`src/rtl/piso_tx.sv`:
```
// Parallel-in serial-out transmitter: sends WIDTH-bit words MSB first with zero-gap back-to-back frames.
// Optional even-parity bit after each word when PISO_PARITY_EN is defined.
module piso_tx #(
    parameter int unsigned WIDTH = 8
) (
    input  logic             clk,
    input  logic             rst,
    input  logic [WIDTH-1:0] din,
    input  logic             load,
    output logic             ready,
    output logic             sout,
    output logic             valid,
    output logic             done
);

    localparam int unsigned CW = $clog2(WIDTH + 1);
    localparam logic [CW-1:0] LAST_BIT = CW'(WIDTH - 1);
    localparam logic [CW-1:0] PENULT_BIT = CW'(WIDTH - 2);

    typedef enum logic [1:0] {
        IDLE,
        SHIFT
`ifdef PISO_PARITY_EN
        , PARITY
`endif
    } state_t;

    state_t           state_q;
    logic [WIDTH-1:0] shreg_q;
    logic [CW-1:0]    cnt_q;
    logic             sout_q;
    logic             valid_q;
    logic             done_q;
    logic             ready_q;
    logic             accept;
    logic             done_at_next;
`ifdef PISO_PARITY_EN
    logic             par_q;
`endif

    assign accept = load && ready_q;

    // The next bit-time is the frame's last only when no parity bit follows the data.
`ifdef PISO_PARITY_EN
    assign done_at_next = 1'b0;
`else
    assign done_at_next = (cnt_q == PENULT_BIT);
`endif

    always_ff @(posedge clk) begin
        if (!rst) begin
            state_q <= IDLE;
            shreg_q <= '0;
            cnt_q   <= '0;
            sout_q  <= 1'b0;
            valid_q <= 1'b0;
            done_q  <= 1'b0;
            ready_q <= 1'b1;
`ifdef PISO_PARITY_EN
            par_q   <= 1'b0;
`endif
        end else if (accept) begin
            state_q <= SHIFT;
            shreg_q <= din;
            cnt_q   <= '0;
            sout_q  <= din[WIDTH-1];
            valid_q <= 1'b1;
            done_q  <= 1'b0;
            ready_q <= 1'b0;
`ifdef PISO_PARITY_EN
            par_q   <= ^din;
`endif
        end else begin
            case (state_q)
                SHIFT: begin
                    if (cnt_q == LAST_BIT) begin
`ifdef PISO_PARITY_EN
                        state_q <= PARITY;
                        sout_q  <= par_q;
                        valid_q <= 1'b1;
                        done_q  <= 1'b1;
                        ready_q <= 1'b1;
`else
                        state_q <= IDLE;
                        sout_q  <= 1'b0;
                        valid_q <= 1'b0;
                        done_q  <= 1'b0;
                        ready_q <= 1'b1;
`endif
                    end else begin
                        shreg_q <= shreg_q << 1;
                        cnt_q   <= cnt_q + CW'(1);
                        sout_q  <= shreg_q[WIDTH-2];
                        valid_q <= 1'b1;
                        done_q  <= done_at_next;
                        ready_q <= done_at_next;
                    end
                end
                default: begin
                    state_q <= IDLE;
                    sout_q  <= 1'b0;
                    valid_q <= 1'b0;
                    done_q  <= 1'b0;
                    ready_q <= 1'b1;
                end
            endcase
        end
    end

    assign ready = ready_q;
    assign sout  = sout_q;
    assign valid = valid_q;
    assign done  = done_q;

endmodule

```
`config.mk`:
```
export PLATFORM = asap7
export DESIGN_NAME = piso_tx
export DESIGN_NICKNAME = d
export VERILOG_FILES = /design/src/rtl/piso_tx.sv
export SDC_FILE = /design/constraint.sdc
export NUM_CORES = 1
export LEC_CHECK = 0
export ABC_AREA = 1
export BUFFER_PORTS_ARGS = -buffer_cell BUFx4_ASAP7_75t_R
export CAP_MARGIN = 30
export CORE_MARGIN = 1
export CORE_UTILIZATION = 38
export CORNER = WC
export DETAILED_ROUTE_END_ITERATION = 7
export HOLD_SLACK_MARGIN = 8.0
export PLACE_DENSITY = 0.6
export SYNTH_ARGS = -nofsm -noshare
export SYNTH_HDL_FRONTEND = slang
export SYNTH_SLANG_ARGS = --single-unit
export TNS_END_PERCENT = 10
```
`constraint.sdc`:
```
# times in ps, capacitances in fF
create_clock -name clk -period 330 [get_ports clk]
set_input_delay 33 -clock clk [delete_from_list [all_inputs] [get_ports clk]]
set_output_delay 33 -clock clk [all_outputs]
set_load 10 [all_outputs]
```
==> impl_table.tex, run 1 <==
\begin{tabular}{lr}
\hline
Metric & Value \\
\hline
\multicolumn{2}{l}{\textbf{CTS}} \\
Post-CTS setup buffers & 0 \\
Clock insertion delay at the later pin of the skew report & 64 ps \\
Count of instances resized after the clock tree is built & 0 \\
CTS tree & done \\
CTS Buffer Depth & 2 \\
Number of buffers created by CTS & 3 \\
Clk root buf & BUFx2 \\
Clock transition at the register clock pins on the worst setup and hold paths after CTS & 45 ps \\
H-tree depth & 1 \\
Clock sink count & 16 \\
\multicolumn{2}{l}{\textbf{Min path}} \\
Hold path start & rst \\
Worst hold endpoint & shreg\_q[6] \\
Number of stages on the worst hold path & 3 \\
Type of the worst min-delay path & input pin to flop \\
\multicolumn{2}{l}{\textbf{Placement}} \\
Count of input and output buffers & 14 \\
HPWL after detailed placement & 144 um \\
Placer Congestion & 0.466 \\
Number of cells after detailed placement & 149 \\
\multicolumn{2}{l}{\textbf{Die}} \\
Total die area & 58.3 sq um \\
Count of pins on the block boundary & 15 \\
Site row count & 20 \\
Area of the core & 30.0 sq um \\
Die width & 7.64 um \\
Chip Height & 7.64 um \\
Initial cell density of the core & 0.402 \\
\multicolumn{2}{l}{\textbf{Critical path}} \\
Setup slack, reg-to-reg & 25 ps \\
R2R Path Start & cnt\_q[3] \\
R2R Path End & cnt\_q[0] \\
Crit start category & flop \\
Largest fanout on the critical path & 5 \\
Critical setup path kind & flop to flop \\
Data arrival, critical path & 350 ps \\
Sort of element at the end of the critical path & flop \\
Worst r2r path cells & 6 \\
Required @ worst endpoint & 375 ps \\
\multicolumn{2}{l}{\textbf{Final layout}} \\
FF/Latch Area & 4.67 sq um \\
Layout-stage area growth over the synthesis result & 28.6\% \\
Final Net Count & 130 \\
Area of combinational cells with multiple inputs & 6.15 sq um \\
Fraction of final layout cells with drive strength greater than 1 & 0.356 \\
Number of antenna repair diodes & 0 \\
Number of inserted filler cells in the final layout & 159 \\
Number of standard cells in the layout, taps in and fillers out & 158 \\
\multicolumn{2}{l}{\textbf{Global route}} \\
Largest net degree at the start of global routing & 10 \\
GR Overflow Total & 0 \\
Total routing resource utilization after global routing & 0.0401 \\
Global-route wire length before repair & 298 um \\
Vias in the first global route & 761 \\
\multicolumn{2}{l}{\textbf{Power and ir drop}} \\
Power Dens Cells & 6360 nW/um\^{}2 \\
Flop pwr share & 0.505 \\
Switching portion of total power & 0.293 \\
Leakage power & 177 nW \\
P\_sw & 0.0290 mW \\
Combinational group share of total power & 0.236 \\
Internal power & 0.0697 mW \\
IR drop worst, VDD & 0.00311 V \\
Clk network pwr share & 0.259 \\
\multicolumn{2}{l}{\textbf{STA}} \\
Time the final worst path needs with I/O delays and setup & 305 ps \\
Worst Hold Margin & 14.2 ps \\
Portion of the clock cycle consumed by the worst path in the final layout & 0.923 \\
Pins Over Slew Limit & 0 \\
Number of setup violations in the final report & 0 \\
Worst rel slew slack & 0.628 \\
Clock skew after layout & 5.94 ps \\
Total negative slack for setup checks & 0 ps \\
Maximum clock rate & 3.28 GHz \\
Setup repair after global routing missed its margin & false \\
Final Hold Viols & 0 \\
Slew at the pin with the worst max-slew slack & 119 ps \\
\multicolumn{2}{l}{\textbf{Logic synthesis}} \\
Distinct cell type count after synthesis & 21 \\
Share of synthesized area occupied by flip-flops and latches & 0.386 \\
Post-Synthesis Cells & 93 \\
Count of state elements after synthesis & 16 \\
Number of nets produced by synthesis & 104 \\
Count of synthesis-stage warnings from yosys & 1 \\
Combined area of all synthesized cells & 12.1 sq um \\
Syn avg cell area & 0.130 sq um \\
\multicolumn{2}{l}{\textbf{Detailed routing}} \\
Mean number of vias per cell & 4.92 \\
Number of design rule violations left after detail routing & 0 \\
Drt pass-1 iters & 2 \\
Via count & 778 \\
Routed length per placed instance & 1.11 um \\
Antenna-violating nets left & 0 \\
Final wirelength & 175 um \\
Number of DRC markers in iteration 0 & 10 \\
\multicolumn{2}{l}{\textbf{Status}} \\
Result of the run & completed \\
\multicolumn{2}{l}{\textbf{Flow run}} \\
MaxCap Viol Count & 0 \\
\hline
\end{tabular}
-- routing by layer --
layer	wire [um]	part of all wire	global-route usage
M3	81	0.46	0.0723
M5	7	0.040	0.0180
M6	0	0	0
M4	13	0.074	0.0233
M2	71	0.41	0.0851
M7	0	0	0
-- placed cells by master (no fill, tap or decap), types with 2 or more instances in the layout --
cell type  Yosys  routed
DFFHQNx1      16      16
OA211x2        2       2
AND3x1         3       3
NOR2x2         2       2
INVx2          3       3
BUFx4          0      14
NAND2x1        7       7
AOI21x1        7       7
OAI21x1       11      11
OA21x2         2       2
AO21x1         2       2
NOR2x1        10      10
INVx1         14      14
BUFx3          1       2
BUFx2          2      11
NAND3x1        5       5
-- what timing repair did --
action,CTS,global route
hold endpoints to repair,4,1
endpoints found under the setup margin,0,0
hold buffers,4,1
-- cell usage after synthesis, drive strengths merged --
cell type,number,area (sq um)
OA21,2,0.204
AOI211,1,0.175
AO21,2,0.175
XOR2,1,0.160
NAND3,5,0.802
OAI21,11,1.28
AND4,1,0.117
NAND2,8,0.758
AND3,3,0.262
DFFHQN,16,4.67
OA211,2,0.233
NOR2,12,1.17
BUF,4,0.379
INV,18,0.875
AOI21,7,0.816
-- power groups by stage --
stage	combinational (mW)	clock [mW]	sequential (mW)
2_1_floorplan	0.0163	0	0.0519
3_3_place_gp	0.0228	0	0.0518
3_5_place_dp	0.0228	0	0.0518
4_1_cts	0.0235	0.0261	0.0499
5_1_grt	0.0245	0.0276	0.0500
6_report	0.0233	0.0256	0.0499
-- cell type report --
| type | count | area share |
|---|---|---|
| clock buffers | 4 | 0.0216 |
| inverters | 18 | 0.0563 |
| flip-flops and latches | 16 | 0.300 |
| repair buffers | 25 | 0.150 |
| well taps | 40 | 0.0751 |
| multi-input cells | 55 | 0.396 |
-- flip-flops by register name (all words and copies together), names as in the netlist --
name,count
shreg_q,7
cnt_q,4
done,1
ready,1
sout,1
state_q,1
valid,1
-- worst max path at each step --
stage | start | to | slack (ps) | depth (start not counted)
3_3_place_gp | cnt_q[3] | cnt_q[0] | 34 | 6
6_report | cnt_q[3] | cnt_q[0] | 25 | 6
4_1_cts | cnt_q[3] | cnt_q[0] | 26 | 6
3_5_place_dp | cnt_q[3] | cnt_q[0] | 29 | 6
5_1_grt | cnt_q[3] | cnt_q[0] | 18 | 6
2_1_floorplan | cnt_q[0] | ready | 25 | 5
-- worst max-delay path: stages (launching register included) --
cell      delay [ps]
DFFHQNx1          96
INVx2             29
NOR2x2            22
AOI21x1           27
BUFx2             50
XOR2x2            48
NOR2x1            15
-- per-stage QoR --
stage                util  cell area [sq um]  power, mW  setup WS, ps
floorplan               -               12.1     0.0682          25.3
global placement    0.494               14.8     0.0746          33.9
CTS                 0.515               15.5     0.0996          26.4
detailed placement  0.494               14.8     0.0746          28.9
global route        0.517               15.5      0.102          17.9
finish              0.517               15.5     0.0988          25.3
-- cell families after synthesis --
family / count (synthesis) / share of synthesized area
buffers and inverters: 22 / 0.104
xor gates and xnor gates: 1 / 0.0133
AOI/OAI and AO/OA: 25 / 0.239
DFF: 16 / 0.386
and+or+nand+nor: 29 / 0.257
Note: power is estimated with default switching activity, not from simulation.
==> run 2, diff against run 1 <==
Settings changed: ABC_AREA 1 to unset.
==> run 2 against run 1 <==
  * Sequential power down 1%
  * Final cell count shrank 8.9%
  * Combinational power fell by 25%
  * Fmax decreased by 0.30%
  * Clock skew down 1.3 ps
  * Hold slack better by 12 ps
  * Register-to-register slack about the same
  * Utilization shrank 1.5 points
  * Critical path depth decreased by 3
  * Routed wire length up 12%
  * Largest cell class unchanged
==> impl_table.tex, run 2 <==
\begin{tabular}{lr}
\hline
Metric & Value \\
\hline
\multicolumn{2}{l}{\textbf{CTS}} \\
CTS tree & done \\
Hold bufs inserted after CTS & 0 (-4) \\
Clock sink count & 16 (unchanged) \\
Clk root buf & BUFx2 \\
CTS Buffer Depth & 2 (unchanged) \\
Count of instances resized after the clock tree is built & 0 (unchanged) \\
Post-CTS setup buffers & 0 (unchanged) \\
Clock insertion delay at the later pin of the skew report & 65 ps (about the same) \\
Number of buffers created by CTS & 3 (unchanged) \\
H-tree depth & 1 (unchanged) \\
Clock transition at the register clock pins on the worst setup and hold paths after CTS & 45 ps (about the same) \\
\multicolumn{2}{l}{\textbf{Final layout}} \\
Number of antenna repair diodes & 0 (unchanged) \\
Layout-stage area growth over the synthesis result & 23.7\% \\
Share of the core filled with cells in the final layout & 0.502 (-0.0151) \\
Leading cell type in the layout, fill and taps excluded & DFFHQNx1 \\
Final Net Count & 118 (-9.2\%) \\
FF/Latch Area & 4.67 sq um (unchanged) \\
Fraction of final layout cells with drive strength greater than 1 & 0.302 (-0.0540) \\
Largest Register & shreg\_q \\
Largest registers ranked by flip-flop count & shreg\_q: 7 flops, cnt\_q: 4 flops \\
Area of combinational cells with multiple inputs & 5.31 sq um (-14\%) \\
Cell area after layout & 13.8 sq um (-11\%) \\
Commonest cells after routing, fill and taps aside & 16 x DFFHQNx1, 15 x INVx1, 14 x BUFx4 \\
Largest register FFs & 7 (unchanged) \\
Number of inserted filler cells in the final layout & 145 (-8.8\%) \\
\multicolumn{2}{l}{\textbf{Power and ir drop}} \\
Internal power & 0.0674 mW (-3.3\%) \\
Leakage power & 160 nW (-9.8\%) \\
Combinational group share of total power & 0.187 (-0.049) \\
IR drop worst, VDD & 0.00366 V (+18\%) \\
Clk network pwr share & 0.281 (+0.022) \\
Power Dens Cells & 6750 nW/um\^{}2 (+6.1\%) \\
Flop pwr share & 0.532 (+0.027) \\
P\_sw & 0.0254 mW (-12\%) \\
Switching portion of total power & 0.273 (-0.0196) \\
\multicolumn{2}{l}{\textbf{STA}} \\
Time the final worst path needs with I/O delays and setup & 306 ps (+0.903 ps) \\
Maximum clock rate & 3.27 GHz (-0.30\%) \\
Portion of the clock cycle consumed by the worst path in the final layout & 0.926 (+0.00274) \\
Total negative slack for setup checks & 0 ps (unchanged) \\
Final Hold Viols & 0 (unchanged) \\
Setup repair after global routing missed its margin & false \\
Worst rel slew slack & 0.667 (+0.0388) \\
Pins Over Slew Limit & 0 (unchanged) \\
Number of setup violations in the final report & 0 (unchanged) \\
Clock skew after layout & 4.61 ps (-1.34 ps) \\
Worst Hold Margin & 26.2 ps (+12.0 ps) \\
Final worst-path setup slack & 24.4 ps (-0.903 ps) \\
Slew at the pin with the worst max-slew slack & 107 ps (-12.4 ps) \\
\multicolumn{2}{l}{\textbf{Critical path}} \\
Required @ worst endpoint & 376 ps (about the same) \\
Data arrival, critical path & 352 ps (+2 ps) \\
Critical setup path kind & flop to flop \\
Sort of element at the end of the critical path & flop \\
Crit start category & flop \\
Largest fanout on the critical path & 10 (+5) \\
\multicolumn{2}{l}{\textbf{Logic synthesis}} \\
Distinct cell type count after synthesis & 20 (-4.8\%) \\
Number of nets produced by synthesis & 102 (-1.9\%) \\
Combined area of all synthesized cells & 11.1 sq um (-7.8\%) \\
Dominant cell type by area after synthesis & DFFHQNx1 \\
Portion of synthesized cell area occupied by the leading cell type & 0.419 (+0.0329) \\
Most used standard cell by instance count after synthesis & DFFHQNx1 \\
Ranking of synthesized cells by area & DFFHQNx1 42\%, AND3x1 9.4\%, OR3x1 7.9\% \\
Main synth FF type & DFFHQNx1 \\
Count of state elements after synthesis & 16 (unchanged) \\
Leading cell types by count after synthesis & 16 x DFFHQNx1, 15 x INVx1, 12 x AND3x1, 10 x OR3x1, 8 x AND4x1 \\
Share of synthesized area occupied by flip-flops and latches & 0.419 (+0.0329) \\
Syn avg cell area & 0.122 sq um (-5.8\%) \\
Share of synthesized registers carrying an async set or reset & 0 (unchanged) \\
Post-Synthesis Cells & 91 (-2.2\%) \\
Count of synthesis-stage warnings from yosys & 1 (unchanged) \\
\multicolumn{2}{l}{\textbf{Die}} \\
Chip Height & 7.41 um (-3.0\%) \\
Area of the core & 27.4 sq um (-8.7\%) \\
Site row count & 19 (-5.0\%) \\
Initial cell density of the core & 0.406 (+0.00372) \\
Total die area & 54.9 sq um (-5.8\%) \\
Die width & 7.41 um (-3.0\%) \\
Count of pins on the block boundary & 15 (unchanged) \\
\multicolumn{2}{l}{\textbf{Detailed routing}} \\
Antenna-violating nets left & 0 (unchanged) \\
Final wirelength & 196 um (+12\%) \\
Mean number of vias per cell & 5.66 (+15\%) \\
Number of design rule violations left after detail routing & 0 (unchanged) \\
Via count & 815 (+4.8\%) \\
Routed length per placed instance & 1.36 um (+23\%) \\
Number of DRC markers in iteration 0 & 30 (+20) \\
Drt pass-1 iters & 3 (+1) \\
\multicolumn{2}{l}{\textbf{Global route}} \\
Total routing resource utilization after global routing & 0.0460 (+0.00590) \\
Largest net degree at the start of global routing & 23 (+13) \\
Global-route wire length before repair & 332 um (+11\%) \\
Vias in the first global route & 784 (+3.0\%) \\
GR Overflow Total & 0 (unchanged) \\
\multicolumn{2}{l}{\textbf{Min path}} \\
Type of the worst min-delay path & input pin to flop \\
\multicolumn{2}{l}{\textbf{Placement}} \\
Placement Setup Slack & 30.2 ps (+1.28 ps) \\
Placed instance area & 13.4 sq um (-9.4\%) \\
Placer Congestion & 0.458 (-1.6\%) \\
Count of input and output buffers & 14 (unchanged) \\
HPWL after detailed placement & 141 um (-2.0\%) \\
\multicolumn{2}{l}{\textbf{Status}} \\
Result of the run & completed \\
\multicolumn{2}{l}{\textbf{Flow run}} \\
MaxCap Viol Count & 0 (unchanged) \\
\hline
\end{tabular}
==> run 2: layout make-up <==
| type | count | area share |
|---|---|---|
| well taps | 38 | 0.0805 |
| repair buffers | 16 | 0.114 |
| flip-flops and latches | 16 | 0.339 |
| multi-input cells | 53 | 0.386 |
| inverters | 17 | 0.0561 |
| clock buffers | 4 | 0.0244 |
==> run 2: stage by stage <==
| step | total power [mW] | instances |
|---|---|---|
| 2_1_floorplan | 0.0642 | 91 |
| 3_3_place_gp | 0.0687 | 140 |
| 3_5_place_dp | 0.0687 | 140 |
| 4_1_cts | 0.0933 | 144 |
| 5_1_grt | 0.0956 | 144 |
| 6_report | 0.0930 | 144 |
==> run 2: critical path: stages (launching register included) <==
cell and delay (ps):
DFFHQNx1 112, INVx1 71, AND5x1 75, OR3x1 28
==> run 2: power groups by stage <==
stage / combinational [mW] / sequential (mW) / clock, mW
floorplan: 0.0129 / 0.0512 / 0
global placement: 0.0174 / 0.0513 / 0
detailed placement: 0.0174 / 0.0513 / 0
CTS: 0.0175 / 0.0495 / 0.0264
global route: 0.0182 / 0.0496 / 0.0278
finish: 0.0174 / 0.0494 / 0.0261
==> run 2: kinds of logic after synthesis <==
group,share of synthesized area
buffers and inverters,0.104
AOI/OAI and AO/OA,0.106
DFF,0.419
and+or+nand+nor,0.371
==> run 2: layer usage <==
metal  up-vias  routed length, um  GRT usage
M1         351                  -          -
M2         413                 85      0.110
M3          42                 86     0.0757
M4           9                 14     0.0154
M5           0                  9     0.0268
M6           0                  0          0
M7           -                  0          0
==> run 2: path summary, 6_finish.rpt <==
check	start	cells after the start	end	slack, ps
worst max register to register	state_q[0]	3	shreg_q[2]	24
worst min-delay path	rst	2	sout	26
worst max-delay path	state_q[0]	3	shreg_q[2]	24
worst min register to register	cnt_q[0]	1	done	107
==> run 3, diff against run 2 <==
Settings changed: CTS_BUF_LIST set to BUFx4_ASAP7_75t_R BUFx8_ASAP7_75t_R.
==> run 3 against run 2 <==
  * Sequential cell count stayed put
  * Routed wire length stayed put
  * Clock power is 34% higher
  * Combinational power hardly changed
  * Sequential share of layout area is 0.36 points lower
  * Via count is 4.0% higher
  * Critical path depth stayed put
  * First-iteration DRC count is 13% higher
  * Largest cell class unchanged
  * Largest power group unchanged
==> impl_table.tex, run 3 (same netlist as run 2, synthesis figures left out) <==
\begin{tabular}{lr}
\hline
Metric & Value \\
\hline
\multicolumn{2}{l}{\textbf{Status}} \\
Result of the run & completed \\
\multicolumn{2}{l}{\textbf{Placement}} \\
Placer Congestion & 0.458 (unchanged) \\
HPWL after detailed placement & 141 um (unchanged) \\
Count of input and output buffers & 14 (unchanged) \\
Number of cells after detailed placement & 140 (unchanged) \\
\multicolumn{2}{l}{\textbf{STA}} \\
Final Hold Viols & 0 (unchanged) \\
Number of setup violations in the final report & 0 (unchanged) \\
Worst rel slew slack & 0.656 (-0.0111) \\
Maximum clock rate & 3.29 GHz (+0.63\%) \\
Clock skew after layout & 2.87 ps (-1.73 ps) \\
Time the final worst path needs with I/O delays and setup & 304 ps (-1.90 ps) \\
Slew at the pin with the worst max-slew slack & 110 ps (+3.55 ps) \\
Setup repair after global routing missed its margin & false \\
Pins Over Slew Limit & 0 (unchanged) \\
Total negative slack for setup checks & 0 ps (unchanged) \\
Portion of the clock cycle consumed by the worst path in the final layout & 0.920 (-0.00576) \\
\multicolumn{2}{l}{\textbf{Final layout}} \\
Final Net Count & 118 (unchanged) \\
Largest Register & shreg\_q \\
Largest register FFs & 7 (unchanged) \\
Number of antenna repair diodes & 0 (unchanged) \\
Number of standard cells in the layout, taps in and fillers out & 144 (unchanged) \\
Layout-stage area growth over the synthesis result & 25.0\% \\
Number of inserted filler cells in the final layout & 148 (+2.1\%) \\
Leading cell type in the layout, fill and taps excluded & BUFx4 \\
Fraction of final layout cells with drive strength greater than 1 & 0.302 (unchanged) \\
Commonest cells after routing, fill and taps aside & 17 x BUFx4, 16 x DFFHQNx1, 15 x INVx1 \\
Largest registers ranked by flip-flop count & shreg\_q: 7 flops, cnt\_q: 4 flops \\
\multicolumn{2}{l}{\textbf{CTS}} \\
CTS tree & done \\
Hold bufs inserted after CTS & 0 (unchanged) \\
Clk root buf & BUFx4 \\
CTS Buffer Depth & 2 (unchanged) \\
Clock transition at the register clock pins on the worst setup and hold paths after CTS & 30 ps (-15 ps) \\
Post-CTS setup buffers & 0 (unchanged) \\
Number of buffers created by CTS & 3 (unchanged) \\
H-tree depth & 1 (unchanged) \\
Count of instances resized after the clock tree is built & 0 (unchanged) \\
Clock insertion delay at the later pin of the skew report & 72 ps (+7 ps) \\
Clock sink count & 16 (unchanged) \\
\multicolumn{2}{l}{\textbf{Detailed routing}} \\
Number of design rule violations left after detail routing & 0 (unchanged) \\
Mean number of vias per cell & 5.89 (+4.0\%) \\
Drt pass-1 iters & 2 (-1) \\
Routed length per placed instance & 1.36 um (unchanged) \\
Final wirelength & 196 um (unchanged) \\
Via count & 848 (+4.0\%) \\
Number of DRC markers in iteration 0 & 34 (+13\%) \\
Antenna-violating nets left & 0 (unchanged) \\
\multicolumn{2}{l}{\textbf{Power and ir drop}} \\
Total power consumption of the routed design & 0.102 mW (+10\%) \\
IR drop worst, VDD & 0.00321 V (-12\%) \\
Leakage power & 163 nW (+2.2\%) \\
Power Dens Cells & 7350 nW/um\^{}2 (+8.9\%) \\
\multicolumn{2}{l}{\textbf{Min path}} \\
Type of the worst min-delay path & input pin to flop \\
\multicolumn{2}{l}{\textbf{Critical path}} \\
Sort of element at the end of the critical path & flop \\
Crit start category & flop \\
Required @ worst endpoint & 384 ps (+8 ps) \\
Largest fanout on the critical path & 10 (unchanged) \\
Data arrival, critical path & 358 ps (+6 ps) \\
Critical setup path kind & flop to flop \\
\multicolumn{2}{l}{\textbf{Die}} \\
Total die area & 54.9 sq um (unchanged) \\
Site row count & 19 (unchanged) \\
Initial cell density of the core & 0.406 (unchanged) \\
Area of the core & 27.4 sq um (unchanged) \\
Die width & 7.41 um (unchanged) \\
Count of pins on the block boundary & 15 (unchanged) \\
Chip Height & 7.41 um (unchanged) \\
\multicolumn{2}{l}{\textbf{Global route}} \\
GR Overflow Total & 0 (unchanged) \\
Total routing resource utilization after global routing & 0.0454 (-0.000637) \\
Global-route wire length before repair & 332 um (unchanged) \\
Largest net degree at the start of global routing & 23 (unchanged) \\
Vias in the first global route & 788 (+0.51\%) \\
\multicolumn{2}{l}{\textbf{Flow run}} \\
MaxCap Viol Count & 0 (unchanged) \\
\hline
\end{tabular}
[run 3: routing by layer]
metal	vias to the layer above	wire (um)	track usage
M1	351	-	-
M2	444	88	0.110
M3	44	85	0.0763
M4	9	13	0.0154
M5	0	8	0.0224
M6	0	0	0
M7	-	0	0
[run 3: path summary, 6_finish.rpt]
check / from / endpoint / cells past startpoint / slack [ps]
worst max register to register: state_q[0] / shreg_q[2] / 3 / 26
worst max-delay path: state_q[0] / shreg_q[2] / 3 / 26
worst min-delay path: rst / sout / 2 / 25
worst min register to register: cnt_q[0] / done / 1 / 108
[run 3: power by group]
group          total, mW  internal [mW]  switching (mW)
clock network     0.0351         0.0207          0.0144
registers         0.0497         0.0483         0.00130
logic             0.0175        0.00770         0.00965
total              0.102         0.0768          0.0253
[run 3: cell type report]
class,count,area [sq um],area share
timing repair buffer,16,1.57,0.113
multi-input combinational,53,5.31,0.382
clock buffer,4,0.481,0.0346
sequential,16,4.67,0.335
inverter,17,0.773,0.0556
tap,38,1.11,0.0797
[run 3: worst max-delay path, stage by stage (launching register included)]
cell and delay (ps):
DFFHQNx1 108, INVx1 73, AND5x1 76, OR3x1 28
[run 3: stage by stage]
| stage | worst slack, ps | area (sq um) | hold slack [ps] | util |
|---|---|---|---|---|
| 3_5_place_dp | 30.2 | 13.4 | 103 | 0.490 |
| 5_1_grt | 21.1 | 13.9 | 23.1 | 0.507 |
| 2_1_floorplan | 9.98 | 11.1 | 70.3 | - |
| 4_1_cts | 32.1 | 13.9 | 22.2 | 0.507 |
| 6_report | 26.3 | 13.9 | 25.0 | 0.507 |
| 3_3_place_gp | 33.6 | 13.4 | 103 | 0.490 |
